### src/rtl/seq_alu.sv
// Sequential ALU with a valid/ready handshake on both sides. Single-cycle ops
// finish on the accepting edge; op 14 runs a WIDTH-step shift-add multiply.
module seq_alu #(
    parameter int WIDTH  = 16,
    parameter int MUL_EN = 1
) (
    input  logic             clk,
    input  logic             rst_n,
    input  logic             in_valid,
    output logic             in_ready,
    input  logic [3:0]       op,
    input  logic [WIDTH-1:0] x,
    input  logic [WIDTH-1:0] y,
    output logic             out_valid,
    input  logic             out_ready,
    output logic [WIDTH-1:0] result,
    output logic             zero,
    output logic             neg,
    output logic             carry,
    output logic             ovf
);

    localparam int CW = $clog2(WIDTH);
    localparam logic [WIDTH-1:0] ONE = {{(WIDTH-1){1'b0}}, 1'b1};

    typedef enum logic [1:0] {
        IDLE = 2'd0,
        MUL  = 2'd1,
        DONE = 2'd2
    } state_t;

    state_t           state, state_nxt;
    logic             accept;
    logic             is_mul;
    logic             mul_last;
    logic [CW-1:0]    cnt;
    logic [WIDTH-1:0] mcand, mul_hi, mul_lo;
    logic [WIDTH:0]   mul_sum;
    logic [WIDTH-1:0] mul_hi_nxt, mul_lo_nxt;

    logic [WIDTH-1:0] opa, opb, logic_res, alu_res;
    logic             is_sub, is_arith;
    logic [WIDTH:0]   wide;
    logic             alu_c, alu_v;

    assign is_mul   = (MUL_EN != 0) && (op == 4'd14);
    assign mul_last = (cnt == CW'(WIDTH - 1));
    assign accept   = in_valid && in_ready;

    always_ff @(posedge clk or negedge rst_n) begin
        // NOTE: sequential state uses non-blocking assignments so every flop
        // samples pre-edge values regardless of process ordering.
        if (!rst_n) state <= IDLE;
        else        state <= state_nxt;
    end

    always_comb begin
        // NOTE: every output of this block gets a default first; a path that
        // leaves one unassigned would infer a latch.
        state_nxt = state;
        in_ready  = 1'b0;
        out_valid = 1'b0;
        case (state)
            IDLE: begin
                in_ready = rst_n;
                if (in_valid) state_nxt = is_mul ? MUL : DONE;
            end
            MUL: begin
                if (mul_last) state_nxt = DONE;
            end
            DONE: begin
                out_valid = 1'b1;
                in_ready  = out_ready;
                if (out_ready) begin
                    if (in_valid) state_nxt = is_mul ? MUL : DONE;
                    else          state_nxt = IDLE;
                end
            end
            default: state_nxt = IDLE;
        endcase
    end

    // Operand steering: every arithmetic op reduces to a+b or a-b.
    always_comb begin
        opa       = '0;
        opb       = '0;
        is_sub    = 1'b0;
        is_arith  = 1'b0;
        logic_res = '0;
        case (op)
            4'd0:  begin opa = x;  opb = y;   is_arith = 1'b1; end
            4'd1:  begin opa = x;  opb = y;   is_arith = 1'b1; is_sub = 1'b1; end
            4'd2:  begin opa = y;  opb = x;   is_arith = 1'b1; is_sub = 1'b1; end
            4'd3:  begin opa = '0; opb = x;   is_arith = 1'b1; is_sub = 1'b1; end
            4'd4:  begin opa = '0; opb = y;   is_arith = 1'b1; is_sub = 1'b1; end
            4'd5:  logic_res = ~x;
            4'd6:  logic_res = ~y;
            4'd7:  begin opa = x;  opb = ONE; is_arith = 1'b1; end
            4'd8:  begin opa = y;  opb = ONE; is_arith = 1'b1; end
            4'd9:  begin opa = x;  opb = ONE; is_arith = 1'b1; is_sub = 1'b1; end
            4'd10: begin opa = y;  opb = ONE; is_arith = 1'b1; is_sub = 1'b1; end
            4'd11: logic_res = x & y;
            4'd12: logic_res = x | y;
            4'd13: logic_res = x ^ y;
            default: logic_res = '0;
        endcase
    end

    // Bit WIDTH is the carry-out for adds and the borrow (a < b) for subtracts.
    assign wide    = is_sub ? ({1'b0, opa} - {1'b0, opb}) : ({1'b0, opa} + {1'b0, opb});
    assign alu_res = is_arith ? wide[WIDTH-1:0] : logic_res;
    assign alu_c   = is_arith && wide[WIDTH];
    assign alu_v   = is_arith &&
                     ((is_sub ? (opa[WIDTH-1] != opb[WIDTH-1]) : (opa[WIDTH-1] == opb[WIDTH-1])) &&
                      (wide[WIDTH-1] != opa[WIDTH-1]));

    // One shift-add step: conditionally add the multiplicand into the high
    // half, then shift the {carry, high, low} accumulator right by one.
    assign mul_sum    = {1'b0, mul_hi} + (mul_lo[0] ? {1'b0, mcand} : {(WIDTH+1){1'b0}});
    assign mul_hi_nxt = mul_sum[WIDTH:1];
    assign mul_lo_nxt = {mul_sum[0], mul_lo[WIDTH-1:1]};

    always_ff @(posedge clk or negedge rst_n) begin
        if (!rst_n) begin
            result <= '0;
            zero   <= 1'b0;
            neg    <= 1'b0;
            carry  <= 1'b0;
            ovf    <= 1'b0;
            mcand  <= '0;
            mul_hi <= '0;
            mul_lo <= '0;
            cnt    <= '0;
        end else begin
            if (accept) begin
                if (is_mul) begin
                    mcand  <= x;
                    mul_hi <= '0;
                    mul_lo <= y;
                    cnt    <= '0;
                end else begin
                    result <= alu_res;
                    zero   <= (alu_res == '0);
                    neg    <= alu_res[WIDTH-1];
                    carry  <= alu_c;
                    ovf    <= alu_v;
                end
            end
            if (state == MUL) begin
                mul_hi <= mul_hi_nxt;
                mul_lo <= mul_lo_nxt;
                cnt    <= cnt + CW'(1);
                if (mul_last) begin
                    result <= mul_lo_nxt;
                    zero   <= (mul_lo_nxt == '0);
                    neg    <= mul_lo_nxt[WIDTH-1];
                    carry  <= (mul_hi_nxt != '0);
                    ovf    <= 1'b0;
                end
            end
        end
    end

endmodule

### config.mk
export PLATFORM = ihp-sg13g2
export DESIGN_NAME = seq_alu
export DESIGN_NICKNAME = d
export VERILOG_FILES = /design/src/rtl/seq_alu.sv
export SDC_FILE = /design/constraint.sdc
export NUM_CORES = 1
export LEC_CHECK = 0
export BUFFER_PORTS_ARGS = -buffer_cell sg13g2_buf_4
export CAP_MARGIN = 20
export CORE_ASPECT_RATIO = 0.8
export CORE_MARGIN = 20
export CORE_UTILIZATION = 60
export DETAILED_ROUTE_END_ITERATION = 16
export GPL_TIMING_DRIVEN = 0
export MAX_ROUTING_LAYER = Metal4
export PLACE_DENSITY = 0.81
export SLEW_MARGIN = 20
export SYNTH_ARGS = -nofsm -noshare
export SYNTH_HDL_FRONTEND = slang
export SYNTH_SLANG_ARGS = --single-unit
### constraint.sdc
create_clock -name clk -period 3.5 [get_ports clk]
set_input_delay 0.35 -clock clk [delete_from_list [all_inputs] [get_ports clk]]
set_output_delay 0.35 -clock clk [all_outputs]
set_load 0.01 [all_outputs]
### ihp-sg13g2_excerpts/config.mk
# From ihp-sg13g2/config.mk (excerpt)
# A value set with ?= is a default, which the design's own settings replace.
export DONT_USE_CELLS += \
sg13g2_lgcp_1 \
sg13g2_sighold \
sg13g2_slgcp_1 \
sg13g2_dfrbp_2
export MIN_ROUTING_LAYER    ?= Metal2
export MAX_ROUTING_LAYER    ?= Metal5
### ihp-sg13g2_excerpts/tech.lef
# From ihp-sg13g2/lef/sg13g2_tech.lef (excerpt)
LAYER Metal2
  TYPE ROUTING ;
  DIRECTION VERTICAL ;
  PITCH 0.48 ;
  WIDTH 0.20 ;
END Metal2
LAYER Metal3
  TYPE ROUTING ;
  DIRECTION HORIZONTAL ;
  PITCH 0.42 ;
  WIDTH 0.20 ;
END Metal3
LAYER Metal4
  TYPE ROUTING ;
  DIRECTION VERTICAL ;
  PITCH 0.48 ;
  WIDTH 0.20 ;
END Metal4
LAYER Metal5
  TYPE ROUTING ;
  DIRECTION HORIZONTAL ;
  PITCH 0.42 ;
  WIDTH 0.20 ;
END Metal5
# From ihp-sg13g2/lef/sg13g2_stdcell.lef (excerpt)
SITE CoreSite
  CLASS CORE ;
  SIZE 0.48 BY 3.78 ;
END CoreSite
### ihp-sg13g2_excerpts/setRC.tcl
# From ihp-sg13g2/setRC.tcl (excerpt)
# Resistance in kohm and capacitance in pF, per um of wire. Final timing uses extracted values instead.
set_layer_rc -layer Metal2 -resistance 2.53519E-03 -capacitance 1.69121E-04
set_layer_rc -layer Metal3 -resistance 1.54329E-03 -capacitance 1.82832E-04
set_layer_rc -layer Metal4 -resistance 6.31424E-04 -capacitance 1.66454E-04
set_layer_rc -layer Metal5 -resistance 6.84051E-04 -capacitance 8.57431E-05
set_wire_rc -signal -resistance 2.07259E-03 -capacitance 1.73072E-04
set_wire_rc -clock -resistance 2.48603E-03 -capacitance 1.44812E-04
### ihp-sg13g2_excerpts/cells.lib
/* Excerpt of the cell library that the flow read, with its values unchanged. Cells: for some kinds
   of gate, the type with the most total area after synthesis of run 1. It also covers part of the
   worst setup path after layout of run 1. Delay tables are given for some arcs of that path, cut to
   the rows and columns near its slews and loads. Of an arc's conditions, only those that set its
   delay on the path are kept. Everything else is left out. */
/* ihp-sg13g2/lib/sg13g2_stdcell_typ_1p20V_25C.lib */
library (sg13g2_stdcell_typ_1p20V_25C) {
  delay_model : table_lookup;
  capacitive_load_unit (1,pf);
  leakage_power_unit : "1pW";
  time_unit : "1ns";
  voltage_unit : "1V";
  nom_temperature : 25;
  nom_voltage : 1.2;
  operating_conditions (sg13g2_stdcell_typ_1p20V_25C) {
    process : 1;
    temperature : 25;
    voltage : 1.2;
  }
  lu_table_template (TIMING_DELAY_7x7ds1) {
    variable_1 : input_net_transition;
    variable_2 : total_output_net_capacitance;
  }
  cell (sg13g2_a21o_1) {
    area : 12.7008;
    pin (X) {
      direction : "output";
      function : "((A1*A2)+B1)";
      max_capacitance : 0.3;
      timing () {
        related_pin : "A1";
        timing_sense : positive_unate;
        timing_type : combinational;
        when : "!B1";
        cell_rise (TIMING_DELAY_7x7ds1) {
          index_1 ("0.0966, 0.174, 0.3294");
          index_2 ("0.001, 0.0234");
          values ( \
            "0.116643, 0.187459", \
            "0.142067, 0.214006", \
            "0.179515, 0.252822" \
          );
        }
      }
    }
    pin (A1) {
      direction : "input";
      capacitance : 0.00271758;
      rise_capacitance : 0.00270998;
      fall_capacitance : 0.00272519;
    }
    pin (A2) {
      direction : "input";
      capacitance : 0.00280734;
      rise_capacitance : 0.00285139;
      fall_capacitance : 0.00276328;
    }
    pin (B1) {
      direction : "input";
      capacitance : 0.00263163;
      rise_capacitance : 0.00269596;
      fall_capacitance : 0.00256731;
    }
  }
  cell (sg13g2_a21oi_1) {
    area : 9.072;
    cell_leakage_power : 114.477;
    pin (Y) {
      direction : "output";
      function : "!((A1*A2)+B1)";
      max_capacitance : 0.3;
    }
    pin (A1) {
      direction : "input";
      capacitance : 0.00301392;
      rise_capacitance : 0.00298592;
      fall_capacitance : 0.00304192;
    }
    pin (A2) {
      direction : "input";
      capacitance : 0.00304949;
      rise_capacitance : 0.00309582;
      fall_capacitance : 0.00300316;
    }
    pin (B1) {
      direction : "input";
      capacitance : 0.00287829;
      rise_capacitance : 0.0029488;
      fall_capacitance : 0.00280779;
    }
  }
  cell (sg13g2_and4_1) {
    area : 14.5152;
    pin (X) {
      direction : "output";
      function : "(A*B*C*D)";
      max_capacitance : 0.3;
      timing () {
        related_pin : "D";
        timing_sense : positive_unate;
        timing_type : combinational;
        cell_rise (TIMING_DELAY_7x7ds1) {
          index_1 ("0.0186, 0.0966, 0.174");
          index_2 ("0.001, 0.0234");
          values ( \
            "0.139669, 0.222515", \
            "0.167619, 0.250848", \
            "0.188147, 0.272422" \
          );
        }
      }
    }
    pin (A) {
      direction : "input";
      capacitance : 0.00236977;
      rise_capacitance : 0.0023564;
      fall_capacitance : 0.00238314;
    }
    pin (B) {
      direction : "input";
      capacitance : 0.00249579;
      rise_capacitance : 0.00253026;
      fall_capacitance : 0.00246131;
    }
    pin (C) {
      direction : "input";
      capacitance : 0.00249119;
      rise_capacitance : 0.00253497;
      fall_capacitance : 0.00244741;
    }
    pin (D) {
      direction : "input";
      capacitance : 0.00249915;
      rise_capacitance : 0.00255237;
      fall_capacitance : 0.00244592;
    }
  }
  cell (sg13g2_buf_1) {
    area : 7.2576;
    cell_leakage_power : 110.317;
    pin (X) {
      direction : "output";
      function : "A";
      max_capacitance : 0.3;
    }
    pin (A) {
      direction : "input";
      capacitance : 0.00226339;
      rise_capacitance : 0.00229273;
      fall_capacitance : 0.00223405;
    }
  }
  cell (sg13g2_buf_8) {
    area : 23.5872;
    pin (X) {
      direction : "output";
      function : "A";
      max_capacitance : 2.4;
      timing () {
        related_pin : "A";
        timing_sense : positive_unate;
        timing_type : combinational;
        cell_rise (TIMING_DELAY_7x7ds1) {
          index_1 ("0.174, 0.3294");
          index_2 ("0.001, 0.1872");
          values ( \
            "0.118276, 0.194256", \
            "0.153844, 0.234287" \
          );
        }
      }
    }
    pin (A) {
      direction : "input";
      capacitance : 0.00856578;
      rise_capacitance : 0.00870885;
      fall_capacitance : 0.00842272;
    }
  }
  cell (sg13g2_dfrbpq_1) {
    area : 48.9888;
    cell_leakage_power : 510.516;
    pin (Q) {
      direction : "output";
      function : "IQ";
      max_capacitance : 0.3;
    }
    pin (CLK) {
      direction : "input";
      capacitance : 0.00276968;
      rise_capacitance : 0.00296935;
      fall_capacitance : 0.00253673;
    }
    pin (D) {
      direction : "input";
      capacitance : 0.00141962;
      rise_capacitance : 0.00140953;
      fall_capacitance : 0.00142972;
    }
    pin (RESET_B) {
      direction : "input";
      capacitance : 0.00508666;
      rise_capacitance : 0.00509659;
      fall_capacitance : 0.00507838;
    }
    ff (IQ,IQN) {
      clear : "RESET_B'";
      clocked_on : "CLK";
      next_state : "D";
    }
  }
  cell (sg13g2_nand2_1) {
    area : 7.2576;
    cell_leakage_power : 81.2456;
    pin (Y) {
      direction : "output";
      function : "!(A*B)";
      max_capacitance : 0.3;
    }
    pin (A) {
      direction : "input";
      capacitance : 0.00288593;
      rise_capacitance : 0.00292764;
      fall_capacitance : 0.00284422;
    }
    pin (B) {
      direction : "input";
      capacitance : 0.00297812;
      rise_capacitance : 0.00309603;
      fall_capacitance : 0.0028602;
    }
  }
  cell (sg13g2_o21ai_1) {
    area : 9.072;
    cell_leakage_power : 126.64;
    pin (Y) {
      direction : "output";
      function : "!((A1+A2)*B1)";
      max_capacitance : 0.3;
      timing () {
        related_pin : "A1";
        timing_sense : negative_unate;
        timing_type : combinational;
        cell_fall (TIMING_DELAY_7x7ds1) {
          index_1 ("0.0186, 0.0966");
          index_2 ("0.001, 0.0234");
          values ( \
            "0.0463427, 0.141384", \
            "0.0732122, 0.176555" \
          );
        }
      }
    }
    pin (A1) {
      direction : "input";
      capacitance : 0.00337155;
      rise_capacitance : 0.00346418;
      fall_capacitance : 0.00327892;
    }
    pin (A2) {
      direction : "input";
      capacitance : 0.0033406;
      rise_capacitance : 0.00352754;
      fall_capacitance : 0.00315366;
    }
    pin (B1) {
      direction : "input";
      capacitance : 0.00320963;
      rise_capacitance : 0.00329962;
      fall_capacitance : 0.00311964;
    }
  }
  cell (sg13g2_or4_1) {
    area : 14.5152;
    pin (X) {
      direction : "output";
      function : "(A+B+C+D)";
      max_capacitance : 0.3;
      timing () {
        related_pin : "C";
        timing_sense : positive_unate;
        timing_type : combinational;
        cell_fall (TIMING_DELAY_7x7ds1) {
          index_1 ("0.0186, 0.0966");
          index_2 ("0.001, 0.0234");
          values ( \
            "0.166238, 0.252877", \
            "0.191865, 0.279143" \
          );
        }
      }
    }
    pin (A) {
      direction : "input";
      capacitance : 0.00258785;
      rise_capacitance : 0.00260102;
      fall_capacitance : 0.00257468;
    }
    pin (B) {
      direction : "input";
      capacitance : 0.00249715;
      rise_capacitance : 0.00253225;
      fall_capacitance : 0.00246206;
    }
    pin (C) {
      direction : "input";
      capacitance : 0.00246439;
      rise_capacitance : 0.00251537;
      fall_capacitance : 0.00241342;
    }
    pin (D) {
      direction : "input";
      capacitance : 0.00238229;
      rise_capacitance : 0.00248657;
      fall_capacitance : 0.00227801;
    }
  }
  cell (sg13g2_xor2_1) {
    area : 14.5152;
    pin (X) {
      direction : "output";
      function : "(A^B)";
      max_capacitance : 0.3;
      timing () {
        related_pin : "A";
        timing_sense : non_unate;
        timing_type : combinational;
        cell_fall (TIMING_DELAY_7x7ds1) {
          index_1 ("0.0966, 0.174");
          index_2 ("0.001, 0.0234, 0.039");
          values ( \
            "0.0733045, 0.176361, 0.240873", \
            "0.0923282, 0.208669, 0.275815" \
          );
        }
      }
    }
    pin (A) {
      direction : "input";
      capacitance : 0.00574527;
      rise_capacitance : 0.00581365;
      fall_capacitance : 0.00567688;
    }
    pin (B) {
      direction : "input";
      capacitance : 0.00513561;
      rise_capacitance : 0.00521677;
      fall_capacitance : 0.00505445;
    }
  }
}
# Cells and area after synthesis of run 1, for the excerpt's cell types
# synth_cells_by_type
lib_cell	n	total_area_um2
dfrbpq_1	74	3625.2
o21ai_1	129	1170.3
nand2_1	127	921.7
a21oi_1	79	716.7
buf_1	82	595.1
xor2_1	17	246.8
a21o_1	16	203.2
or4_1	9	130.6
buf_8	5	117.9
and4_1	8	116.1
other types (25)	614	6326.2
all cells	1160	14169.8

# Worst setup path after layout of run 1, arc by arc
# With extracted wires. A load is pins plus wire; the timer also models wire resistance, so a delay can differ from the table's value at that load.
# layout_path_start
path_type	in2reg
port_arrival_ns	0.3500
# layout_arcs
lib_cell	arc	edge_in_out	wire_delay_in_ns	input_slew_ns	fanout	load_pF	arc_delay_ns	out_arrival_ns
buf_4	A->X	rise->rise	0.0001	0.0001	3	0.0143	0.0718	0.4218
buf_4	A->X	rise->rise	0.0001	0.0303	3	0.0128	0.0867	0.5087
buf_1	A->X	rise->rise	0.0001	0.0302	8	0.0386	0.1624	0.6712
xor2_1	A->X	rise->fall	0.0005	0.1622	3	0.0175	0.1736	0.8453
a221oi_1	A2->Y	fall->rise	0.0001	0.1300	1	0.0104	0.2428	1.0882
buf_8	A->X	rise->rise	0.0001	0.1971	3	0.0154	0.1294	1.2177
buf_1	A->X	rise->rise	0.0001	0.0298	8	0.0481	0.1881	1.4060
a21o_1	A1->X	rise->rise	0.0003	0.2006	1	0.0046	0.1600	1.5663
buf_4	A->X	rise->rise	0.0000	0.0382	5	0.0237	0.0999	1.6662
o21ai_1	A1->Y	rise->fall	0.0002	0.0400	1	0.0051	0.0716	1.7380
o21ai_1	A2->Y	fall->rise	0.0000	0.0649	4	0.0189	0.2049	1.9429
a221oi_1	B2->Y	rise->fall	0.0003	0.2153	1	0.0054	0.1318	2.0750
buf_2	A->X	fall->fall	0.0000	0.0913	2	0.0210	0.1220	2.1971
or4_1	C->X	fall->fall	0.0006	0.0456	1	0.0084	0.2036	2.4013
buf_4	A->X	fall->fall	0.0001	0.0575	5	0.0300	0.1010	2.5025
a221oi_1	B2->Y	fall->rise	0.0009	0.0374	1	0.0047	0.1474	2.6507
buf_4	A->X	rise->rise	0.0000	0.1264	5	0.0176	0.1378	2.7886
nand3_1	A->Y	rise->fall	0.0001	0.0385	3	0.0135	0.1278	2.9164
a21o_1	A1->X	fall->fall	0.0002	0.1314	2	0.0076	0.1502	3.0669
a221oi_1	A1->Y	fall->rise	0.0000	0.0401	1	0.0052	0.1521	3.2190
and4_1	D->X	rise->rise	0.0000	0.1338	1	0.0056	0.1946	3.4136
a21o_1	A2->X	rise->rise	0.0000	0.0523	1	0.0026	0.1042	3.5179
# layout_path_end
arrival_time_ns	3.5180
t_required_ns	3.6798
path_slack_ns	0.1619

==> summary by stage, run 1 <==
Run status
The flow ran to the end, but the final reports show violations. The checks that failed: fanout limit.

Global route
The first global-routing pass estimated 58.67 mm of wire. The initial antenna violation count is 0. The number of global-route vias before repair is 8757. The largest net degree at the start of global routing is 17. Summed over all layers, the global routing overflow is 0. The total routing usage reported by global routing is 18.57%.

Drt
After detailed routing, the average wire length per cell comes to 28.89 µm. The first-pass iteration count of the detailed router is 5. The Metal4 wirelength from detailed routing is 2.140 mm. In this run the remaining antenna-violating nets after routing total 0. The amount of wire on Metal3 after detailed routing is 19.49 mm.

The final layout contains routed wiring with a total length of 37.88 mm. After detailed routing, the wire length on Metal2 is 16.24 mm. The first routing iteration left 630 violations. In the routed design, unresolved DRC markers number 0. The total via count after detailed routing is 9047. After detailed routing, the number of vias per cell comes to 6.901.

Worst setup path
For the worst setup path, the data arrival time is 3520 ps. The worst setup path is of the in -> reg kind. The capturing point of the worst reg2reg path is carry.

STA classifies the critical path endpoint as a register. Measured in cells, the most critical reg-to-reg path has a length of 14. The critical path starts at op[0]. STA puts the critical path data required time at 3680 ps. The worst register-to-register path begins at mcand[3]. The most critical setup path has its endpoint at zero.

The worst setup path is launched from a primary input. The register-to-register setup slack is 880 ps. Along the worst path, the maximum fanout reaches 8.

CTS
Clock tree synthesis selected as its root buffer the cell sg13g2_buf_8. The latest clock arrival within the worst-skew pair is 300 ps. CTS built an H-tree with a depth of 4. The TritonCTS clock tree is done. The number of sinks handled by clock tree synthesis is 74.

The CTS buffer count is 17. In this run the deepest clock path goes through 2 buffers. The clock transition at the registers of the reported paths is 30 ps.

Placement
The placed instances occupy a cell area of 15380 µm². The number of buffers added on ports is 42. The placement-stage worst setup slack is -218.9 ps. The placer's final routability congestion estimate is 0.6699.

After legalization and detailed placement, the total HPWL measured 30.42 mm.

Pwr
The analysis attributes to cell leakage a power of 494.1 nW. In this run the power spent charging and discharging nets is 0.001281 W. The fraction of power spent switching nets is 31.03%. The share of power burned in combinational logic is 34.2%. The worst-case vdd ir drop is 9.186 mV. For this design the ratio of total power to cell area is 254.1 nW/µm².

In this run, flip-flops and latches consume 42.0% of the power. The share of power burned in the clock network is 23.8%. The internal power of the cells totals 0.002846 W.

Floorplanning
For this configuration, the core starts out at a cell density of 62.51%. The die boundary width is 211.8 µm. Across the placement rows, the number of tap cells is 0. The I/O pin count is 62. The area of the core is 22670 µm². The die height is 177.5 µm. The die outline area is 37590 µm². In this run the core area contains 35 standard-cell rows.

Timing
Derived from the worst setup path, the maximum achievable clock frequency is 299.6 MHz. The max-fanout violation count is 1. For the pin with the worst max-slew slack, the measured transition is 360.1 ps. Headroom to the max-slew limit came out at 85.64%.

The worst slack on hold paths is 235.2 ps. The number of hold violations in the final report is 0. The max-slew violation count came to 0.

Setup total negative slack on the finished layout was measured at 0 ps. The final number of setup-violating endpoints is 0. The final worst-path setup slack is 161.9 ps.

On the final layout, the worst clock skew is 8.423 ps. Dividing the final minimum period by the clock period gives 95.37%. The clock period could shrink to 3338 ps.

Layout
The final standard cell area without fillers is 16240 µm². The fraction of final layout cells sized beyond drive strength 1 is 9.153%. The number of antenna cells inserted is 0. Compared with the post-synthesis result, the final layout area differs by 14.58%.

The number of nets in the layout is 1347.

Min path
The type of the tightest min-delay check is in -> reg. The worst hold path begins at x[4].

Yosys
The proportion of synthesized chip area in sequential cells is 25.58%. Counting distinct cell types in the post-synthesis netlist gives 35. After synthesis the netlist holds a flip-flop and latch count of 74. The mean instance size in the synthesized netlist is 12.22 µm². The number of instances in the synthesized netlist is 1160. The number of nets in the synthesized netlist is 1200. The synthesized cell area is 14170 µm². The primary flip-flop cell chosen by synthesis mapping is sg13g2_dfrbpq_1. For this run, the number of Yosys warnings is 1.

Run
Max-cap violations in this run came to 0.
cells in the final DEF (no fill, tap or decap), types with 18 or more instances in the layout:
cell	instances
sg13g2_nor2_1	82
sg13g2_a221oi_1	27
sg13g2_a22oi_1	65
sg13g2_nand3_1	80
sg13g2_nand2b_1	28
sg13g2_buf_4	54
sg13g2_dfrbpq_1	74
sg13g2_buf_1	164
sg13g2_nand2_1	125
sg13g2_or2_1	18
sg13g2_nor4_1	19
sg13g2_mux2_1	30
sg13g2_o21ai_1	129
sg13g2_buf_2	24
sg13g2_nor3_1	27
sg13g2_xnor2_1	41
sg13g2_a21oi_1	79
sg13g2_and2_1	29
sg13g2_inv_1	57
sg13g2_nor2b_1	26
metrics by stage:
step	util, %	cells	total power, W
final	71.63	1311	0.004127
after global routing	71.63	1311	0.004320
after CTS	71.31	1308	0.004088
after detailed placement	67.86	1285	0.003088
after global placement	65.20	1202	0.003015
after floorplan	-	1160	0.002639
metal layers:
metal / part of all wire, % / track usage [%] / up-vias
Metal3: 51 / 24.54 / 448
Metal2: 43 / 29.23 / 4184
Metal4: 5.6 / 0.07181 / 0
Metal1: - / - / 4415
Metal5: 0 / - / -
how the worst min path moves through the flow:
stage                 to  depth (start not counted)
3_3_place_gp   result[5]                          2
6_report        mcand[4]                          3
5_1_grt         mcand[4]                          3
2_1_floorplan  mul_lo[7]                          2
4_1_cts         mcand[4]                          3
3_5_place_dp   result[1]                          2
cell usage after synthesis, types with 28 or more instances:
cell             instances  share of area (%)
sg13g2_a21oi_1          79                5.1
sg13g2_nand3_1          80                5.1
sg13g2_nand2_1         127                6.5
sg13g2_nor2_1           82                4.2
sg13g2_and2_1           29                1.9
sg13g2_buf_1            82                4.2
sg13g2_xnor2_1          41                4.2
sg13g2_mux2_1           30                3.8
sg13g2_a22oi_1          65                5.0
sg13g2_inv_1            51                2.0
sg13g2_o21ai_1         129                8.3
sg13g2_nand2b_1         28                1.8
sg13g2_dfrbpq_1         74                 26
flip-flops by register name, indices dropped and copies added, names as in the netlist:
register,cells
mul_lo,16
mcand,16
cnt,4
neg,1
ovf,1
result,16
zero,1
state,2
carry,1
mul_hi,16
final cells by class:
type	instances	area, µm²
Inverter	51	277.6
Buffer	120	1114
Timing Repair Buffer	128	1241
Clock buffer	17	749.3
Multi-Input combinational cell	915	9199
Clock inverter	6	32.66
Fill cell	1163	6432
Sequential cell	74	3625
kinds of logic after synthesis:
logic type | synth area share, %
AND/OR/NAND/NOR | 32.32
AO/OA/AOI/OAI | 22.49
buffers and inverters | 9.821
flip-flops | 25.58
XOR/XNOR | 5.941
multiplexers | 3.841
critical path: stages:
cell and delay [ps]:
sg13g2_buf_4 70, sg13g2_buf_4 90, sg13g2_buf_1 160, sg13g2_xor2_1 170, sg13g2_a221oi_1 240, sg13g2_buf_8 130, sg13g2_buf_1 190, sg13g2_a21o_1 160
sg13g2_buf_4 100, sg13g2_o21ai_1 70, sg13g2_o21ai_1 200, sg13g2_a221oi_1 130, sg13g2_buf_2 120, sg13g2_or4_1 200, sg13g2_buf_4 100, sg13g2_a221oi_1 150
sg13g2_buf_4 140, sg13g2_nand3_1 130, sg13g2_a21o_1 150, sg13g2_a221oi_1 150, sg13g2_and4_1 190, sg13g2_a21o_1 100
repair_timing:
item / in CTS / in global routing
resized for setup: 0 / 8
setup buffers: 0 / 3
hold buffers: 0 / 0
endpoints found under the setup margin: 0 / 5
power groups by stage:
stage | Clock, W | Combinational (W) | Sequential, W
after CTS | 0.000987 | 0.00137 | 0.00173
after floorplan | 0 | 0.000956 | 0.00168
after global placement | 0 | 0.00129 | 0.00173
final | 0.000983 | 0.00141 | 0.00173
after detailed placement | 0 | 0.00135 | 0.00173
after global routing | 0.00102 | 0.00154 | 0.00176
Note: power is estimated with default switching activity, not from simulation.
==> run 2: changes to the inputs <==
--- a/config.mk
+++ b/config.mk
@@ -7,7 +7,7 @@
 export LEC_CHECK = 0
 export BUFFER_PORTS_ARGS = -buffer_cell sg13g2_buf_4
 export CAP_MARGIN = 20
-export CORE_ASPECT_RATIO = 0.8
+export CORE_ASPECT_RATIO = 1.75
 export CORE_MARGIN = 20
 export CORE_UTILIZATION = 60
 export DETAILED_ROUTE_END_ITERATION = 16
==> run 2 against run 1 <==
Effect of this change: the flow still finishes with violations (fanout limit); sequential cell count unchanged; largest cell class unchanged; sequential share of layout area about the same; final area about the same; clock-buffer cell count unchanged; highest routed layer unchanged; global-route usage increased by 0.74 points; final cell count about the same; hold slack improved by 11 ps; register-to-register slack about the same.
==> summary by stage, run 2 (synthesis gave the netlist of run 1 again) <==
Worst setup path
STA classifies the critical path endpoint as a register. The standard cell with the maximum stage delay on the critical path is sg13g2_a221oi_1. Data on the critical path is required at its endpoint by 3680 ps. The worst stage delay on the critical path is 270 ps. The arrival time of data at the critical path endpoint is 3510 ps. The setup path with the least slack is of type in -> reg.

The biggest fanout along the worst timing path is 8. Together, buffers and inverters on the worst path number 7. The kind of cell with the highest combined delay along the critical path is simple AND/OR/NAND/NOR gates. The worst setup path is launched from a primary input. The signal on the critical path passes through buf_4 -> buf_4 -> buf_1 -> nand2b_1 -> a22oi_1 -> buf_2 -> buf_1 -> o21ai_1 -> buf_2 -> buf_1 -> nor4_2 -> a22oi_1 -> or2_1 -> a221oi_1 -> nor4_2 -> nor2_1 -> xnor2_1 -> nor4_2 -> and4_1 -> and4_1 -> a21o_1.

Timing
The final worst-path setup slack is 172.2 ps. Setup violations remaining at the end of the flow were counted as 0. The max-slew violation count is 0. The worst clock skew is 9.831 ps. The max-fanout violation count is 1.

The number of hold violations in the final report came to 0. The final critical path takes up 95.08% of the cycle. The remaining max-slew budget at the tightest pin is 85.35%. The timing-limited maximum frequency is 300.5 MHz. The worst path needs 3328 ps of the cycle, external delays included. The transition time at the pin with the least slew margin is 367.3 ps.

Across all hold checks on the routed design, the worst slack comes to 246.2 ps. Setup repair after global routing left no endpoint under its margin.

Floorplanning
Once the floorplan was initialized, standard cells occupied 61.15% of the core. The die outline area is 38000 µm². The tap cell instance count is 0. The I/O pin count is 62. Measured along the x axis, the die boundary spans 156.2 µm. After floorplanning, the core was sized to cover 23180 µm².

The total number of placement rows is 53. The die height is 243.3 µm.

Pwr
The fraction of power spent switching nets is 30.94%. The share of power burned in registers is 42.1%. Summed over all cells, the static leakage comes to 522.7 nW. The share of total power dissipated in the clock network is 23.6%. The internal power of the cells totals 0.002844 W. Summing internal, switching and leakage power gives 0.004119 W. The share of power burned in combinational logic is 34.3%.

The power per standard cell area is 253.7 nW/µm². The power spent charging and discharging nets is 0.001274 W. The worst-case vdd ir drop is 11.09 mV.

Layout
The top cell types in the final layout, fill and taps aside, are sg13g2_buf_1 (167), sg13g2_o21ai_1 (129), sg13g2_nand2_1 (126). The synthesis-to-layout area growth is 14.56%. In the final layout, the share of cells above drive strength 1 is 8.841%. The final layout contains 1348 nets.

0 antenna diodes ended up in the layout. The end-of-flow core utilization is 70.05%. The library cell used most frequently in the layout, excluding fill and tap cells, is sg13g2_buf_1.

Global route
The final global-route overflow total is 0. The initial antenna violation count is 0. The global-route wire length before repair is 58.98 mm. Global routing consumed, over all layers together, 19.31% of the routing resources.

The fraction of Metal4 tracks used by global routing is 2.496%. The number of global-route vias before repair is 8315. The Metal2 capacity usage during global routing is 40.93%. Global routing consumed, on the Metal3 layer, 15.59% of the routing resources.

The largest net degree at the start of global routing is 17. The peak-usage layer in the global routing report is Metal2.

Run
Across the run, the number of max-cap violations was 0.

CTS
The latest clock arrival within the worst-skew pair is 290 ps. The clock tree synthesis step divided the H-tree into 4 levels. The CTS buffer count is 17.

The number of sinks handled by clock tree synthesis is 74. The TritonCTS clock tree is done. The clock passes through at most 2 buffers. The cell sitting at the root of the clock tree is a sg13g2_buf_8. Clock-pin slew was measured on the worst setup and hold paths at 30 ps.

Drt
The total via count after detailed routing is 9664. The number of DRC markers in iteration 0 is 1054. The first-pass iteration count of the detailed router is 5. After detailed routing, the number of remaining DRC violations is 0. The average wire per standard cell is 29.80 µm. The antenna violation net count after detailed routing is 0.

Summed over all layers, the routed wires come to 39.10 mm. In the routed layout, each cell is associated on average with a via count of 7.366.

Run status
The checks that failed: fanout limit. The run finished, with violations left.

Placement
Timing analysis after detailed placement gives a worst setup slack of -419.5 ps. Once detailed placement completed, the half-perimeter wirelength came to 32.46 mm. The number of buffers added on ports is 42. The placer's final routability congestion estimate is 0.6606.

Min path
The type of the tightest min-delay check is in -> reg.
[run 2: changes by cell type in the layout (fill, tap and decap cells not counted), sizes merged]
cell  delta
buf      +1
[run 2: worst paths after layout]
path                                start  slack [ps]  depth (start not counted)          to
worst max-delay path                op[0]         170                         21        zero
worst min-delay path                 x[4]         250                          3    mcand[4]
worst max register to register  mul_hi[5]         890                         14       carry
worst min register to register        neg         310                          2         neg
max in group asynchronous           rst_n        2470                          4   mul_lo[7]
min in group asynchronous           rst_n         450                          2  mul_hi[15]
[run 2: layer usage]
layer / up-vias / routed length [µm]
Metal5: - / 0
Metal4: 0 / 7000
Metal3: 840 / 13220
Metal2: 4384 / 18880
Metal1: 4440 / -
[run 2: repair_timing]
item | 4_1_cts | 5_1_grt
gates resized for setup | 1 | 4
pin swaps | 0 | 1
hold buffers | 0 | 0
cloned | 0 | 0
endpoints found under the setup margin | 1 | 7
setup buffers | 0 | 2
hold endpoints to repair | 0 | 0
[run 2: metrics by stage]
step                cells  instance area, µm²  setup TNS [ps]
floorplan            1160               14170               0
global placement     1202               14780               0
detailed placement   1287               15400           -1158
CTS                  1310               16190               0
global route         1312               16240               0
finish               1312               16240               0
[run 2: area by class of cell]
cell class / count / area (µm²)
buffer: 120 / 1114
clock buffer: 17 / 749.3
clock inverter: 6 / 32.66
fill: 1213 / 6940
inverter: 51 / 277.6
multi-input combinational: 915 / 9192
sequential: 74 / 3625
timing repair buffer: 129 / 1245
[run 2: worst reg2reg max path: cells and delay by family, from the launching register on]
kind	cells	stage delay, ps
compound gates	6	1020
xor+xnor	2	320
flops	1	240
simple gates	6	910
[run 2: power groups by stage]
stage                     clock network [W]  logic, W  registers [W]
after global routing                0.00101   0.00155        0.00176
after global placement                    0   0.00131        0.00173
after CTS                          0.000973   0.00139        0.00173
final                              0.000970   0.00141        0.00174
after floorplan                           0  0.000956        0.00168
after detailed placement                  0   0.00138        0.00174
==> run 3: changes to the inputs <==
--- a/config.mk
+++ b/config.mk
@@ -7,13 +7,16 @@
 export LEC_CHECK = 0
 export BUFFER_PORTS_ARGS = -buffer_cell sg13g2_buf_4
 export CAP_MARGIN = 20
+export CELL_PAD_IN_SITES_DETAIL_PLACEMENT = 1
+export CELL_PAD_IN_SITES_GLOBAL_PLACEMENT = 2
 export CORE_ASPECT_RATIO = 1.75
 export CORE_MARGIN = 20
-export CORE_UTILIZATION = 60
+export CORE_UTILIZATION = 39
 export DETAILED_ROUTE_END_ITERATION = 16
 export GPL_TIMING_DRIVEN = 0
 export MAX_ROUTING_LAYER = Metal4
-export PLACE_DENSITY = 0.81
+export PLACE_DENSITY = 0.84
+export RECOVER_POWER = 25
 export SLEW_MARGIN = 20
 export SYNTH_ARGS = -nofsm -noshare
 export SYNTH_HDL_FRONTEND = slang
==> run 3 against run 2 <==
Effect of this change: the flow now finishes without violations; combinational power rose by 3%; die area rose by 42%; setup slack improved by 43 ps; final cell count rose by 1.3%; hold slack improved by 16 ps; clock power rose by 4%; sequential share of layout area fell by 0.12 points; non-clock buffer count rose by 9; sequential cell count did not move; via count fell by 1.4%; first-iteration DRC count fell by 24%; utilization fell by 24 points; critical endpoint unchanged.
==> summary by stage, run 3 (synthesis gave the netlist of run 1 again) <==
Timing
The max-fanout violation count came to 0. The final number of setup-violating endpoints is 0. After routing, the total negative slack on setup checks comes to 0 ps. The post-route fraction of the period consumed by the critical path is 93.86%.

At the pin with the least slew margin, the transition time is 385.9 ps. The clock period could shrink to 3285 ps. The max-slew violation count is 0. The number of hold violations in the final report is 0. The remaining max-slew budget at the tightest pin is 84.61%. The timing-limited maximum frequency is 304.4 MHz. For the final database, setup skew stands at 5.135 ps.

Min path
The worst hold path was traced through 3 stages. In this run the most critical hold path is launched from x[4]. The worst hold path terminates at mcand[4].

The tightest min-delay check is of the in -> reg type.

CTS
Clock tree synthesis inserted a total of 25 buffers. The number of buffers between clock root and the deepest sink is 3. The clock tree synthesis step divided the H-tree into 4 levels. The root buffer cell chosen for the clock tree is sg13g2_buf_8. Clock latency on the worst-skew pair, taken at its later pin, is 290 ps. After clock tree synthesis, the clock-pin slew on the worst setup and hold paths is 20 ps. TritonCTS built the clock tree.

The number of sinks handled by clock tree synthesis is 74.

Drt
In this run the remaining antenna-violating nets after routing total 0. Using the TritonRoute via totals, the vias-per-cell ratio works out to 7.169. For this run, the detailed router's first-pass iteration total came to 4. The number of DRC markers in iteration 0 is 797. For this run, design rule violations remaining after detail routing come to 0. The total detailed-routing wirelength is 46.26 mm. The average wire per standard cell is 34.81 µm. The total via count after detailed routing is 9528.

Run status
The run finished with clean final reports.

Worst setup path
At the worst endpoint, the arrival time is 3450 ps. The critical register-to-register path startpoint is mcand[3]. The standard cell with the maximum stage delay on the critical path is sg13g2_a221oi_1. Together, buffers and inverters on the worst path number 10.

The type of element launching the critical path is a primary input. The critical path is of the in -> reg type. The worst setup path is captured at a register. The worst register-to-register path ends at carry. By instance count, the cell type seen most on the critical path is sg13g2_buf_4.

The number of cells traversed by the worst register-to-register path is 14. Along the worst path, the maximum fanout reaches 8. The critical path goes through buf_4 -> buf_4 -> buf_1 -> xor2_1 -> a221oi_1 -> buf_8 -> buf_1 -> a21o_1 -> buf_4 -> o21ai_1 -> o21ai_1 -> buf_2 -> a221oi_1 -> buf_2 -> or4_1 -> buf_4 -> a221oi_1 -> buf_4 -> nand3_1 -> a21o_1 -> a221oi_1 -> and4_1 -> a21o_1. The register-to-register setup slack is 860 ps. Broken down by cell family, the worst path's largest delay share belongs to compound AO/OA/AOI/OAI gates. In this design, the stage delay of the slowest critical-path cell is 230 ps.

For the worst setup path, the data required time is 3670 ps.

Global route
The peak-usage layer in the global routing report is Metal2. Entering global routing, the biggest net connects 9 pins. The Metal2 capacity usage during global routing is 34.83%. Global routing consumed, on the Metal3 layer, 12.57% of the routing resources. The total routing usage reported by global routing is 15.78%. Global routing finished with a remaining overflow of 0.

The number of global-route vias before repair was 8828. Global routing consumed, on the Metal4 layer, 0.8682% of the routing resources. The initial antenna violation count was 0. The global-route wire length before repair is 67.76 mm.

Placement
During placement, the flow inserted port buffers numbering 42. Summed over all nets, the half-perimeter wirelength after detailed placement is 38.66 mm. The placer's final routability congestion estimate is 0.5966. The placed instances occupy a cell area of 15390 µm².

Layout
In the layout the commonest cells are sg13g2_buf_1 (165), sg13g2_o21ai_1 (129), sg13g2_nand2_1 (126). The area of all sequential standard cells is 3625 µm². The synthesis-to-layout area growth is 15.17%. The final standard cell area without fillers is 16320 µm². The number of fill cells is 2747. In the final layout, the multi-input gates occupy 9184 µm². Cells with a size suffix above 1 make up 10.16% of the layout. The repair_antennas step left the layout with diodes totalling 0. The leading cell type in the layout, fill and taps excluded is sg13g2_buf_1.

The number of nets in the layout is 1365.

Pwr
Across the VDD grid, the largest voltage drop is 3.452 mV. The power per standard cell area is 256.7 nW/µm². In this run the static leakage power is 1163 nW.

Floorplanning
The I/O pin count is 62. The die boundary width is 184.1 µm. The floorplan step defined a core boundary enclosing 35810 µm². The effective utilization at floorplan is 39.58%. The die outline area is 53790 µm². The die height is 292.2 µm. During tapcell insertion the tool placed 0 well taps.

The total number of placement rows is 66.

Run
Max-cap violations in this run came to 0.
run 3: how the worst max path moves through the flow:
stage	startpoint	end	cells after the start
2_1_floorplan	op[1]	zero	19
3_3_place_gp	op[1]	zero	18
3_5_place_dp	op[1]	zero	22
4_1_cts	op[1]	zero	25
5_1_grt	op[0]	zero	22
6_report	op[0]	zero	23
run 3: layout make-up:
cell class | instances | share of cell area (%)
Timing Repair Buffer | 138 | 8.115
Buffer | 120 | 6.825
Clock buffer | 25 | 4.680
Clock inverter | 6 | 0.2001
Multi-Input combinational cell | 915 | 56.27
Inverter | 51 | 1.701
Sequential cell | 74 | 22.21
run 3: timing repair:
action | in CTS | in global routing
endpoints found under the setup margin | 2 | 8
hold endpoints to repair | 0 | 0
hold buffers | 0 | 0
gates resized for setup | 2 | 13
setup buffers | 2 | 10
pin swaps | 1 | 6
run 3: tightest hold or removal path, delay by kind of cell:
| kind | cells | cell delay, ps |
|---|---|---|
| AOI/OAI and AO/OA | 1 | 40 |
| buffers and inverters | 1 | 80 |
| and+or+nand+nor | 1 | 40 |
run 3: stage by stage:
stage,util [%],cells,total power [W],setup WS (ps),hold slack (ps)
2_1_floorplan,-,1160,0.002639,781.5,281.7
3_3_place_gp,41.28,1202,0.003086,136.0,301.4
3_5_place_dp,42.99,1286,0.003157,-432.0,302.7
4_1_cts,45.30,1319,0.004173,34.88,253.6
5_1_grt,45.59,1329,0.004395,-2.965,263.4
6_report,45.59,1329,0.004190,214.8,262.6
run 3: power by group:
group,internal (W),total [W],switching (W)
sequential,0.00154,0.00173,0.000189
clock,0.000691,0.00101,0.000316
combinational,0.000621,0.00145,0.000829
total,0.00285,0.00419,0.00133
run 3: metal layers:
| layer | vias to the layer above | routed length [µm] | part of all wire (%) |
|---|---|---|---|
| Metal4 | 0 | 4304 | 9.3 |
| Metal2 | 4577 | 26780 | 58 |
| Metal5 | - | 0 | 0 |
| Metal3 | 474 | 15170 | 33 |
| Metal1 | 4477 | - | - |
